--- src/rtl/sort16_pkg.sv ---
// Shared types and helpers for the top-16 sorter readout path.
package sort16_pkg;
  localparam int SORT_N  = 16;
  localparam int IDX_W   = 4;
  localparam int SUM_EXT = 4;

  typedef enum logic {IDLE = 1'b0, STREAM = 1'b1} state_e;

  function automatic int sum_w(input int w);
    return w + SUM_EXT;
  endfunction

  // Bit offset of slot k inside the flattened snapshot bus.
  function automatic int slot_lsb(input int w, input int k);
    return k * w;
  endfunction
endpackage

--- src/rtl/sort16_shreg.sv ---
// 16-entry load/shift register; slot 15 is the head, zeros shift in at slot 0.
module sort16_shreg
  import sort16_pkg::*;
#(
  parameter int W = 12
) (
  input  logic                clk,
  input  logic                rst_n,
  input  logic                load_i,
  input  logic [SORT_N*W-1:0] load_data_i,
  input  logic                shift_i,
  output logic [W-1:0]        head_o,
  output logic [W-1:0]        next_o
);
  logic [W-1:0] mem_q [SORT_N];
  logic [W-1:0] mem_d [SORT_N];

  always_comb begin
    for (int k = 0; k < SORT_N; k++) mem_d[k] = mem_q[k];
    if (load_i) begin
      for (int k = 0; k < SORT_N; k++) mem_d[k] = load_data_i[slot_lsb(W, k) +: W];
    end else if (shift_i) begin
      mem_d[0] = '0;
      for (int k = 1; k < SORT_N; k++) mem_d[k] = mem_q[k-1];
    end
  end

  always_ff @(posedge clk or negedge rst_n) begin
    if (!rst_n) begin
      for (int k = 0; k < SORT_N; k++) mem_q[k] <= '0;
    end else begin
      for (int k = 0; k < SORT_N; k++) mem_q[k] <= mem_d[k];
    end
  end

  assign head_o = mem_q[SORT_N-1];
  assign next_o = mem_q[SORT_N-2];
endmodule

--- src/rtl/sort16_readout.sv ---
// Serial readout of a sorted 16-entry snapshot, largest first, with rank and running sum.
// Optional SORT16_SKIP_ZERO_EN: stop the stream at the first zero (unfilled) entry.
module sort16_readout
  import sort16_pkg::*;
#(
  parameter int W = 12
) (
  input  logic                  clk,
  input  logic                  rst_n,
  input  logic                  SnapEn,
  input  logic [SORT_N*W-1:0]   SnapData,
  input  logic                  Abort,
  output logic                  OutValid,
  input  logic                  OutReady,
  output logic [W-1:0]          OutData,
  output logic [IDX_W-1:0]      OutIdx,
  output logic                  OutLast,
  output logic [sum_w(W)-1:0]   OutSum,
  output logic                  Busy,
  output logic                  Done,
  output logic                  SnapDrop
);
  localparam int SW = sum_w(W);

  state_e           state_q, state_d;
  logic [IDX_W-1:0] idx_q, idx_d;
  logic [SW-1:0]    sum_q, sum_d;
  logic             done_q, done_d;
  logic             drop_q, drop_d;

  logic [W-1:0] head, nxt, slot15;
  logic         streaming, is_last, snap_empty, load, shift;

  sort16_shreg #(.W(W)) u_shreg (
    .clk         (clk),
    .rst_n       (rst_n),
    .load_i      (load),
    .load_data_i (SnapData),
    .shift_i     (shift),
    .head_o      (head),
    .next_o      (nxt)
  );

  always_comb begin
    streaming = (state_q == STREAM);
    slot15    = SnapData[slot_lsb(W, SORT_N-1) +: W];
`ifdef SORT16_SKIP_ZERO_EN
    is_last    = (idx_q == IDX_W'(SORT_N-1)) || (nxt == '0);
    snap_empty = (slot15 == '0);
`else
    is_last    = (idx_q == IDX_W'(SORT_N-1));
    snap_empty = 1'b0;
`endif
    load  = !streaming && SnapEn;
    shift = streaming && OutReady && !Abort;

    state_d = state_q;
    idx_d   = idx_q;
    sum_d   = sum_q;
    done_d  = 1'b0;
    drop_d  = drop_q;

    if (streaming && SnapEn) drop_d = 1'b1;
    else if (load)           drop_d = 1'b0;

    unique case (state_q)
      IDLE: begin
        if (SnapEn) begin
          if (snap_empty) begin
            done_d = 1'b1;
          end else begin
            state_d = STREAM;
            idx_d   = '0;
            sum_d   = {{SUM_EXT{1'b0}}, slot15};
          end
        end
      end
      STREAM: begin
        // Abort outranks an accept in the same cycle and suppresses Done.
        if (Abort) begin
          state_d = IDLE;
          idx_d   = '0;
          sum_d   = '0;
        end else if (OutReady) begin
          if (is_last) begin
            state_d = IDLE;
            idx_d   = '0;
            sum_d   = '0;
            done_d  = 1'b1;
          end else begin
            idx_d = idx_q + 1'b1;
            sum_d = sum_q + {{SUM_EXT{1'b0}}, nxt};
          end
        end
      end
      default: state_d = IDLE;
    endcase
  end

  always_ff @(posedge clk or negedge rst_n) begin
    if (!rst_n) begin
      state_q <= IDLE;
      idx_q   <= '0;
      sum_q   <= '0;
      done_q  <= 1'b0;
      drop_q  <= 1'b0;
    end else begin
      state_q <= state_d;
      idx_q   <= idx_d;
      sum_q   <= sum_d;
      done_q  <= done_d;
      drop_q  <= drop_d;
    end
  end

  assign OutValid = streaming;
  assign OutData  = streaming ? head : '0;
  assign OutIdx   = idx_q;
  assign OutLast  = streaming && is_last;
  assign OutSum   = sum_q;
  assign Busy     = streaming;
  assign Done     = done_q;
  assign SnapDrop = drop_q;
endmodule

--- config.mk ---
export PLATFORM = asap7
export DESIGN_NAME = sort16_readout
export DESIGN_NICKNAME = d
export VERILOG_FILES = /design/src/rtl/sort16_pkg.sv /design/src/rtl/sort16_shreg.sv /design/src/rtl/sort16_readout.sv
export SDC_FILE = /design/constraint.sdc
export NUM_CORES = 1
export LEC_CHECK = 0
export ABC_AREA = 1
export BUFFER_PORTS_ARGS = -buffer_cell BUFx2_ASAP7_75t_R
export CORE_ASPECT_RATIO = 1.75
export CORE_MARGIN = 1.5
export CORE_UTILIZATION = 57
export CORNER = TC
export CTS_BUF_LIST = BUFx16f_ASAP7_75t_R
export CTS_CLUSTER_DIAMETER = 40
export DETAILED_ROUTE_END_ITERATION = 8
export PLACE_DENSITY = 0.86
export SYNTH_ARGS = -nofsm -noshare
export SYNTH_HDL_FRONTEND = slang
export SYNTH_SLANG_ARGS = --single-unit
--- constraint.sdc ---
# times in ps, capacitances in fF
create_clock -name clk -period 375 [get_ports clk]
set_clock_uncertainty 20 [all_clocks]
set_input_delay 56.25 -clock clk [delete_from_list [all_inputs] [get_ports clk]]
set_output_delay 56.25 -clock clk [all_outputs]
set_load 2 [all_outputs]
==> out/qor.csv, run 1 <==
metric,value,unit
status,"finished, final reports clean",
Skew-Pair Late Insertion Delay,69,ps
Final Setup Violations,0,
worst slew pin tran,289,ps
dpl hpwl,2910,um
share of layout cells above drive strength 1,0.230,
average size of a mapped cell,0.146,um2
Ports,234,
GRT busiest layer,M2,
GRT M4 Usage,0.0350,
die area,402,um2
Initial Util,0.580,
Port Buffers,233,
Crit. Startpoint,Busy$_DFF_PN0_,
"top cells by area, synth","DFFASRHQNx1 (50%), AO221x1 (15%), AND3x1 (9.4%)",
RSZ-0062 raised after global routing,false,
r2r worst-path depth,3,
DRT iter0 DRCs,704,
worst hold path type,in2reg,
M3 Usage GRT,0.235,
main flop type after synthesis,DFFASRHQNx1,
Min Hold Slack,0.542,ps
Worst slew margin,0.0966,
routed len/inst,2.34,um
Tot GR Track Use,0.117,
Final Slew Violations,0,
dpl ws,38.3,ps
crit path max fanout,63,
Routability Congestion,0.576,
nets,1739,
hold depth,3,
Arrival @ worst endpoint,281,ps
Synth Instances,1117,
Sum Neg Setup Slack,0,ps
r2r endpoint,u_shreg.mem_q[132]$_DFFE_PN0P_,
Setup WS post-layout,17.6,ps
CTS tree,done,
Inst Count DP,1659,
gr ovfl total,0,
row count,82,
crit path capture,OutData[0],
most common library cells after synthesis,"INVx1 (238), DFFASRHQNx1 (215), AND3x1 (175)",
clk buf depth,3,
largest net degree at the start of global routing,175,
max incr delay on CP,88,ps
number of global-route vias before repair,11584,
Residual DRC,0,
final hold vios,0,
Crit path max-delay family,flip-flops,
cells along the critical path,"BUFx6f, NOR2x1, BUFx2",
DIE HEIGHT,25.4,um
P_leak,118,nW
GRT M2 Usage,0.256,
Max-Cap Viols,0,
Area growth syn-to-layout,20.9,%
register clock-pin slew on the reported worst setup and hold paths,23,ps
top cell type's share of synthesized area,0.498,
Synth area leader,DFFASRHQNx1,
drt via density,7.42,
Mapped Area,164,um2
post-layout min period,357,ps
Routed WL,4010,um
worst r2r src,Busy$_DFF_PN0_,
DRT antenna net count,0,
synth unique cells,33,
CP Buf/Inv Count,2,
TritonCTS Sinks,215,
fin util,0.701,
final worst path period share,0.953,
Worst EP required,299,ps
PD cells,15600,nW/um2
register area share after synthesis,0.498,
die width,15.8,um
FF-to-FF setup slack,22,ps
critical path startpoint category,register,
n_diodes,0,
Syn. warnings,1,
# H-tree levels,1,
CTS root buffer,BUFx16f,
VDD IR-drop max,5410,uV
"count leader, synth",INVx1,
CP Capture Type,output pin,
vias,12691,
Core Region,282,um2
Num CTS Buffers,12,
Yosys reg bits,215,
Max Freq,2800,MHz
drt pass-1 iters,5,
first-pass GRT wire length,6080,um
"Max stage delay cell, worst path",DFFASRHQNx1,
setup bufs post-CTS,0,
final std cells w/o fill,1711,
CP Class,reg2out,
ys async rst share,1.00,
CP Depth,3,
==> worst register-to-register path, stage delays in order (launching register included) <==
cell         delay (ps)
DFFASRHQNx1          88
BUFx3               100
AND3x1              106
AO221x1              22
==> per-layer routing <==
metal	share of wire	wire, um	vias up
M1	-	-	4516
M2	0.28	1140	6673
M3	0.49	1950	1342
M4	0.16	652	160
M5	0.066	264	0
M6	0	0	0
M7	0	0	-
==> what timing repair did <==
| item | CTS | global route |
|---|---|---|
| resized for setup | 5 | 3 |
| hold endpoints to repair | 106 | 1 |
| pin swaps | 0 | 0 |
| hold buffers | 31 | 1 |
| setup endpoints to repair | 3 | 2 |
==> state kept, by name, summed over array words and instances (netlist names) <==
register	flops
u_shreg.mem_q	168
u_shreg.next_o	12
OutSum	16
Done	1
u_shreg.head_o	12
SnapDrop	1
OutIdx	4
Busy	1
==> how the worst min path moves through the flow <==
stage	start	end	slack [ps]
after floorplan	rst_n	Busy$_DFF_PN0_	15
after global placement	u_shreg.head_o[3]$_DFFE_PN0P_	u_shreg.head_o[3]$_DFFE_PN0P_	39
after detailed placement	u_shreg.head_o[3]$_DFFE_PN0P_	u_shreg.head_o[3]$_DFFE_PN0P_	40
after CTS	SnapData[29]	u_shreg.mem_q[161]$_DFFE_PN0P_	0.03
after global routing	SnapData[59]	u_shreg.mem_q[143]$_DFFE_PN0P_	0.3
final	SnapData[102]	u_shreg.mem_q[90]$_DFFE_PN0P_	0.5
==> kinds of logic (layout without fill, tap and decap cells) <==
| group | Yosys count | in the layout | share of synthesized area |
|---|---|---|---|
| other cells | 1 | 215 | 0.000267 |
| compound gates | 290 | 290 | 0.232 |
| buf+inv | 329 | 545 | 0.105 |
| flops | 215 | 215 | 0.498 |
| xor+xnor | 14 | 14 | 0.0138 |
| fa+ha+maj | 2 | 2 | 0.00205 |
| simple gates | 266 | 266 | 0.148 |
==> layout by cell type (no fill, tap or decap), drive strengths merged <==
master     instances
AND2              11
AND3             175
AO21              30
AO211              1
AO221            167
AO32              25
AOI21             29
AOI211             1
AOI22              3
BUF              296
CKINVDC            1
DFFASRHQN        215
FA                 1
INV              248
MAJ                1
NAND2             25
NAND3              1
NOR2              49
NOR3               2
OA21               8
OA211              2
OAI21             23
OAI22              1
OR2                3
TIEHI            215
XNOR2              9
XOR2               5
==> metrics by stage <==
stage | area, um2 | total power, W
after floorplan | 173 | 0.00237
after global placement | 190 | 0.00257
after detailed placement | 190 | 0.00260
after CTS | 198 | 0.00308
after global routing | 198 | 0.00319
final | 198 | 0.00309
==> power by group <==
part | leakage, nW | internal (W) | switching, W | total [W]
logic | 74.5 | 0.000571 | 0.000781 | 0.00135
clock network | 7.20 | 0.000248 | 0.000237 | 0.000485
registers | 36.2 | 0.00110 | 0.000157 | 0.00125
total | 118 | 0.00192 | 0.00118 | 0.00309
==> cell type report <==
class,count,area [um2]
tie cells,215,9.40
repair buffers,283,21.8
fillers,1431,84.4
clock buffers,13,4.17
clock inverters,7,0.729
inverters,242,10.6
well taps,164,4.78
multi-input cells,572,64.8
flip-flops and latches,215,81.5
Power figures use the tool's default switching activity.
==> run 2, diff against run 1 <==
--- a/config.mk
+++ b/config.mk
@@ -14,6 +14,7 @@
 export CTS_BUF_LIST = BUFx16f_ASAP7_75t_R
 export CTS_CLUSTER_DIAMETER = 40
 export DETAILED_ROUTE_END_ITERATION = 8
+export MAX_ROUTING_LAYER = M5
 export PLACE_DENSITY = 0.86
 export SYNTH_ARGS = -nofsm -noshare
 export SYNTH_HDL_FRONTEND = slang
==> run 2 against run 1 <==
Cell count up 0.41%. Sequential cell count did not move. The flow now finishes with violations (negative setup slack). Wire length is 1.2% higher. Combinational power about the same. Clock power hardly changed. Setup slack got worse by 18 ps. Sequential share of layout area down 0.085 points. Design area rose by 0.21%. Critical endpoint is now u_shreg.mem_q[29]$_DFFE_PN0P_.
==> out/qor.csv, run 2 (synthesized netlist as in run 1, its figures left out) <==
metric,value,unit,change
status,"finished, violations left",,
failing checks,negative setup slack,,
die width,15.8,um,unchanged
Residual DRC,0,,unchanged
share of layout cells above drive strength 1,0.234,,+0.00347
Max Freq,2660,MHz,-4.9%
final worst path period share,1.00,,+0.0493
"commonest non-fill, non-tap cell in the layout",BUFx2,,
VDD IR-drop max,5120,uV,-5.4%
final std cells w/o fill,1718,,+0.41%
dpl hpwl,2910,um,about the same
critical path startpoint category,register,,
row count,82,,unchanged
Routed WL,4060,um,+1.2%
post-layout min period,376,ps,+18.5 ps
Worst slew margin,0.0581,,-0.0385
# H-tree levels,1,,unchanged
P_leak,119,nW,+0.55%
Worst Hold Launch,SnapData[108],,
clk buf depth,3,,unchanged
Max-Cap Viols,0,,unchanged
worst hold path type,in2reg,,
DIE HEIGHT,25.4,um,unchanged
nets,1746,,+0.40%
Largest register FFs,168,,unchanged
worst r2r src,Busy$_DFF_PN0_,,
Worst EP required,414,ps,+115 ps
drt via density,7.46,,+0.58%
first-pass GRT wire length,6160,um,+1.3%
die area,402,um2,unchanged
final hold vios,0,,unchanged
largest net degree at the start of global routing,188,,+7.4%
drt pass-1 iters,4,,-1
RSZ-0062 raised after global routing,false,,
CP Class,reg2reg,,
gr ovfl total,0,,unchanged
Initial Util,0.580,,unchanged
routed len/inst,2.36,um,+0.81%
Ports,234,,unchanged
number of global-route vias before repair,11769,,+1.6%
Worst Hold End,u_shreg.mem_q[72]$_DFFE_PN0P_,,
r2r endpoint,u_shreg.mem_q[29]$_DFFE_PN0P_,,
Arrival @ worst endpoint,414,ps,+133 ps
Min Hold Slack,0.0412,ps,-0.501 ps
PD cells,15700,nW/um2,+0.20%
Largest Register,u_shreg.mem_q,,
crit path max fanout,187,,+200%
Core Region,282,um2,unchanged
"commonest cells after routing, fill and taps aside","BUFx2 (268), INVx1 (238), DFFASRHQNx1 (215), TIEHIx1 (215), AND3x1 (175)",,
total power,0.00310,W,+0.41%
Routability Congestion,0.642,,+12%
register clock-pin slew on the reported worst setup and hold paths,23,ps,about the same
Area growth syn-to-layout,21.2,%,
TritonCTS Sinks,215,,unchanged
DRT iter0 DRCs,624,,-11%
Inst Count DP,1658,,-0.060%
n_diodes,0,,unchanged
DRT antenna net count,0,,unchanged
Setup WS post-layout,-0.893,ps,-18.5 ps
Tot GR Track Use,0.155,,+0.0383
hold depth,3,,unchanged
CP Capture Type,register,,
Port Buffers,233,,unchanged
worst slew pin tran,301,ps,+12.3 ps
Final Setup Violations,5,,+5
CTS root buffer,BUFx16f,,
Final Slew Violations,0,,unchanged
FF-to-FF setup slack,-0.9,ps,-23 ps
r2r worst-path depth,5,,+2
Skew-Pair Late Insertion Delay,69,ps,about the same
fin util,0.702,,+0.00145
Num CTS Buffers,12,,unchanged
vias,12817,,+0.99%
CTS tree,done,,
dpl ws,34.8,ps,-3.52 ps
-- run 2: report_power, final --
part / internal, W / switching [W] / leakage [nW] / total [W]
clock network: 0.000249 / 0.000237 / 7.26 / 0.000486
logic: 0.000578 / 0.000786 / 75.1 / 0.00136
registers: 0.00110 / 0.000157 / 36.2 / 0.00125
-- run 2: repair_timing --
item | in CTS | in global routing
gates cloned | 1 | 0
gates resized for setup | 1 | 0
endpoints found under the hold margin | 96 | 0
endpoints found under the setup margin | 1 | 35
setup buffers | 0 | 2
hold buffers | 37 | 0
-- run 2: metal layers --
layer | track usage | wire [um] | up-vias | part of all wire
M3 | 0.248 | 2020 | 1251 | 0.50
M2 | 0.258 | 1240 | 6866 | 0.31
M4 | 0.0322 | 550 | 170 | 0.14
M7 | - | 0 | - | 0
M1 | - | - | 4530 | -
M6 | - | 0 | 0 | 0
M5 | 0.0436 | 242 | 0 | 0.060
-- run 2: worst max-delay path: stages (launching register included) --
cell and delay (ps):
DFFASRHQNx1 81, NOR2x2 19, AND2x4 46, NOR2x2 26, BUFx24 38, AO221x1 64
-- run 2: cell type report --
class / count / area (um2)
flip-flops and latches: 215 / 81.5
well taps: 164 / 4.78
inverters: 242 / 10.6
clock buffers: 13 / 4.17
clock inverters: 7 / 0.554
fillers: 1406 / 84.0
multi-input cells: 572 / 64.8
repair buffers: 290 / 22.3
tie cells: 215 / 9.40
-- run 2: worst max path at each step --
stage / startpoint / to / slack, ps / cells past startpoint
final: Busy$_DFF_PN0_ / u_shreg.mem_q[29]$_DFFE_PN0P_ / -0.9 / 5
after floorplan: OutIdx[0]$_DFFE_PN0P_ / OutSum[6]$_DFFE_PN0P_ / 84 / 9
after detailed placement: Busy$_DFF_PN0_ / u_shreg.head_o[11]$_DFFE_PN0P_ / 35 / 6
after global placement: Busy$_DFF_PN0_ / u_shreg.head_o[11]$_DFFE_PN0P_ / 40 / 6
after CTS: Busy$_DFF_PN0_ / OutLast / 4 / 4
after global routing: Busy$_DFF_PN0_ / u_shreg.next_o[6]$_DFFE_PN0P_ / 8 / 5
-- run 2: through the flow --
| step | cell area, um2 | TNS (ps) |
|---|---|---|
| 5_1_grt | 198 | 0 |
| 3_3_place_gp | 190 | 0 |
| 4_1_cts | 198 | 0 |
| 3_5_place_dp | 190 | 0 |
| 6_report | 198 | -2.86 |
| 2_1_floorplan | 173 | 0 |
==> run 3, diff against run 2 <==
--- a/config.mk
+++ b/config.mk
@@ -7,7 +7,6 @@
 export LEC_CHECK = 0
 export ABC_AREA = 1
 export BUFFER_PORTS_ARGS = -buffer_cell BUFx2_ASAP7_75t_R
-export CORE_ASPECT_RATIO = 1.75
 export CORE_MARGIN = 1.5
 export CORE_UTILIZATION = 57
 export CORNER = TC
==> run 3 against run 2 <==
The run now ends clean. Global-route usage down 0.23 points. Worst hold slack better by 1.5 ps. Non-clock buffer count up 1. Die area down 1.0%. Register-to-register slack better by 36 ps. Critical path type is now reg2out. Critical endpoint is now OutLast. Largest cell class unchanged. Highest routed layer unchanged.
==> out/qor.csv, run 3 (synthesized netlist as in run 1, its figures left out) <==
metric,value,unit,change
final std cells w/o fill,1683,,-2.0%
routed len/inst,2.36,um,-0.23%
vias,12942,,+0.98%
Worst slew margin,0.197,,+0.138
die width,19.9,um,+26%
max incr delay on CP,88,ps,+7 ps
Inst Count DP,1619,,-2.4%
Residual DRC,0,,unchanged
DRT iter0 DRCs,679,,+8.8%
register clock-pin slew on the reported worst setup and hold paths,18,ps,-5 ps
clk buf depth,3,,unchanged
area of the multi-input gates,64.8,um2,unchanged
worst hold path type,in2reg,,
Final Setup Violations,0,,-5
cells along the critical path,"BUFx4f, INVx1, AND2x2, BUFx2",,
dpl ws,36.0,ps,+1.21 ps
nets,1749,,+0.17%
DIE HEIGHT,19.9,um,-22%
number of global-route vias before repair,11674,,-0.81%
TritonCTS Sinks,215,,unchanged
"commonest non-fill, non-tap cell in the layout",BUFx2,,
n_diodes,0,,unchanged
CTS tree,done,,
final hold vios,0,,unchanged
RSZ-0062 raised after global routing,false,,
Largest Register,u_shreg.mem_q,,
Core Region,283,um2,+0.28%
Max Freq,2730,MHz,+2.5%
VDD IR-drop max,6040,uV,+18%
drt pass-1 iters,5,,+1
share of layout cells above drive strength 1,0.235,,+0.00182
Num CTS Buffers,14,,+2
Area growth syn-to-layout,21.0,%,
post-layout min period,367,ps,-9.09 ps
die area,398,um2,-1.0%
gr ovfl total,0,,unchanged
Largest register FFs,168,,unchanged
Max-Cap Viols,0,,unchanged
FF-to-FF setup slack,35,ps,+36 ps
DRT antenna net count,0,,unchanged
row count,62,,-24%
Skew-Pair Late Insertion Delay,69,ps,about the same
CP Class,reg2out,,
final worst path period share,0.978,,-0.0242
Initial Util,0.578,,-0.00161
largest net degree at the start of global routing,111,,-41%
Port Buffers,233,,unchanged
drt via density,7.69,,+3.1%
Ports,234,,unchanged
Worst EP required,299,ps,-115 ps
first-pass GRT wire length,6020,um,-2.3%
Tot GR Track Use,0.153,,-0.00231
status,"finished, final reports clean",,
CTS root buffer,BUFx16f,,
Routability Congestion,0.644,,+0.34%
critical path startpoint category,register,,
crit path max fanout,25,,-87%
worst slew pin tran,257,ps,-44.3 ps
Setup WS post-layout,8.20,ps,+9.09 ps
Sum Neg Setup Slack,0,ps,+2.86 ps
"commonest cells after routing, fill and taps aside","BUFx2 (271), INVx1 (239), DFFASRHQNx1 (215), TIEHIx1 (215), AND3x1 (175)",,
"Max stage delay cell, worst path",DFFASRHQNx1,,
# H-tree levels,1,,unchanged
register area,81.5,um2,unchanged
Routed WL,3970,um,-2.3%
CP Capture Type,output pin,,
P_leak,119,nW,+0.71%
Final Slew Violations,0,,unchanged
PD cells,15900,nW/um2,+1.7%
Layout fillers,1339,,-4.8%
dpl hpwl,2820,um,-3.2%
Arrival @ worst endpoint,291,ps,-124 ps
==> run 3: cell types whose count changed in the layout (fill, tap and decap cells not counted), moves of 2 or more <==
| cell | before | now |
|---|---|---|
| BUFx6f | 4 | 8 |
| BUFx3 | 13 | 9 |
| BUFx2 | 268 | 271 |
| INVx5 | 0 | 2 |
| BUFx16f | 13 | 15 |
==> run 3: layout make-up <==
| cell class | count | area share |
|---|---|---|
| flip-flops and latches | 215 | 0.412 |
| multi-input cells | 572 | 0.327 |
| repair buffers | 291 | 0.112 |
| inverters | 242 | 0.0538 |
| tie cells | 215 | 0.0475 |
| clock buffers | 15 | 0.0243 |
| well taps | 124 | 0.0183 |
| clock inverters | 9 | 0.00479 |
==> run 3: critical path: cells and delay by family (launching register included) <==
family                 cells  cell delay (ps)
buffers and inverters      3               97
and+or+nand+nor            1               28
DFF                        1               88
==> run 3: through the flow <==
stage / total power, W / area (um2) / util / hold WS [ps]
6_report: 0.00315 / 198 / 0.699 / 1.57
5_1_grt: 0.00325 / 198 / 0.699 / 0.0549
4_1_cts: 0.00314 / 198 / 0.699 / 0.0270
3_5_place_dp: 0.00259 / 189 / 0.668 / 39.8
3_3_place_gp: 0.00257 / 189 / 0.668 / 38.9
2_1_floorplan: 0.00237 / 173 / - / 15.1
==> run 3: per-layer routing <==
metal	up-vias	track usage	part of all wire	wire length, um
M1	4538	-	-	-
M2	6760	0.273	0.29	1150
M3	1485	0.241	0.49	1930
M4	159	0.0303	0.18	707
M5	0	0.0287	0.046	181
M6	0	-	0	0
M7	-	-	0	0
==> run 3: final timing paths <==
| path | from | depth (start not counted) | end |
|---|---|---|---|
| worst max-delay path | Busy$_DFF_PN0_ | 4 | OutLast |
| max in group asynchronous | rst_n | 5 | OutSum[4]$_DFFE_PN0P_ |
| min in group asynchronous | rst_n | 4 | u_shreg.head_o[1]$_DFFE_PN0P_ |
| worst min register to register | u_shreg.head_o[4]$_DFFE_PN0P_ | 1 | u_shreg.head_o[4]$_DFFE_PN0P_ |
| worst max register to register | Busy$_DFF_PN0_ | 3 | u_shreg.mem_q[118]$_DFFE_PN0P_ |
| worst min-delay path | SnapData[45] | 3 | u_shreg.mem_q[153]$_DFFE_PN0P_ |
==> run 3: where the power goes <==
part,internal (W),leakage (nW),switching [W],total (W)
clock,0.000288,8.57,0.000255,0.000544
combinational,0.000569,74.6,0.000780,0.00135
sequential,0.00110,36.2,0.000158,0.00126
==> run 3: repair_timing <==
action | in CTS | in global routing
endpoints found under the hold margin | 98 | 1
hold buffers | 39 | 1
setup buffers | 0 | 0
resized for setup | 0 | 3
setup endpoints to repair | 0 | 1
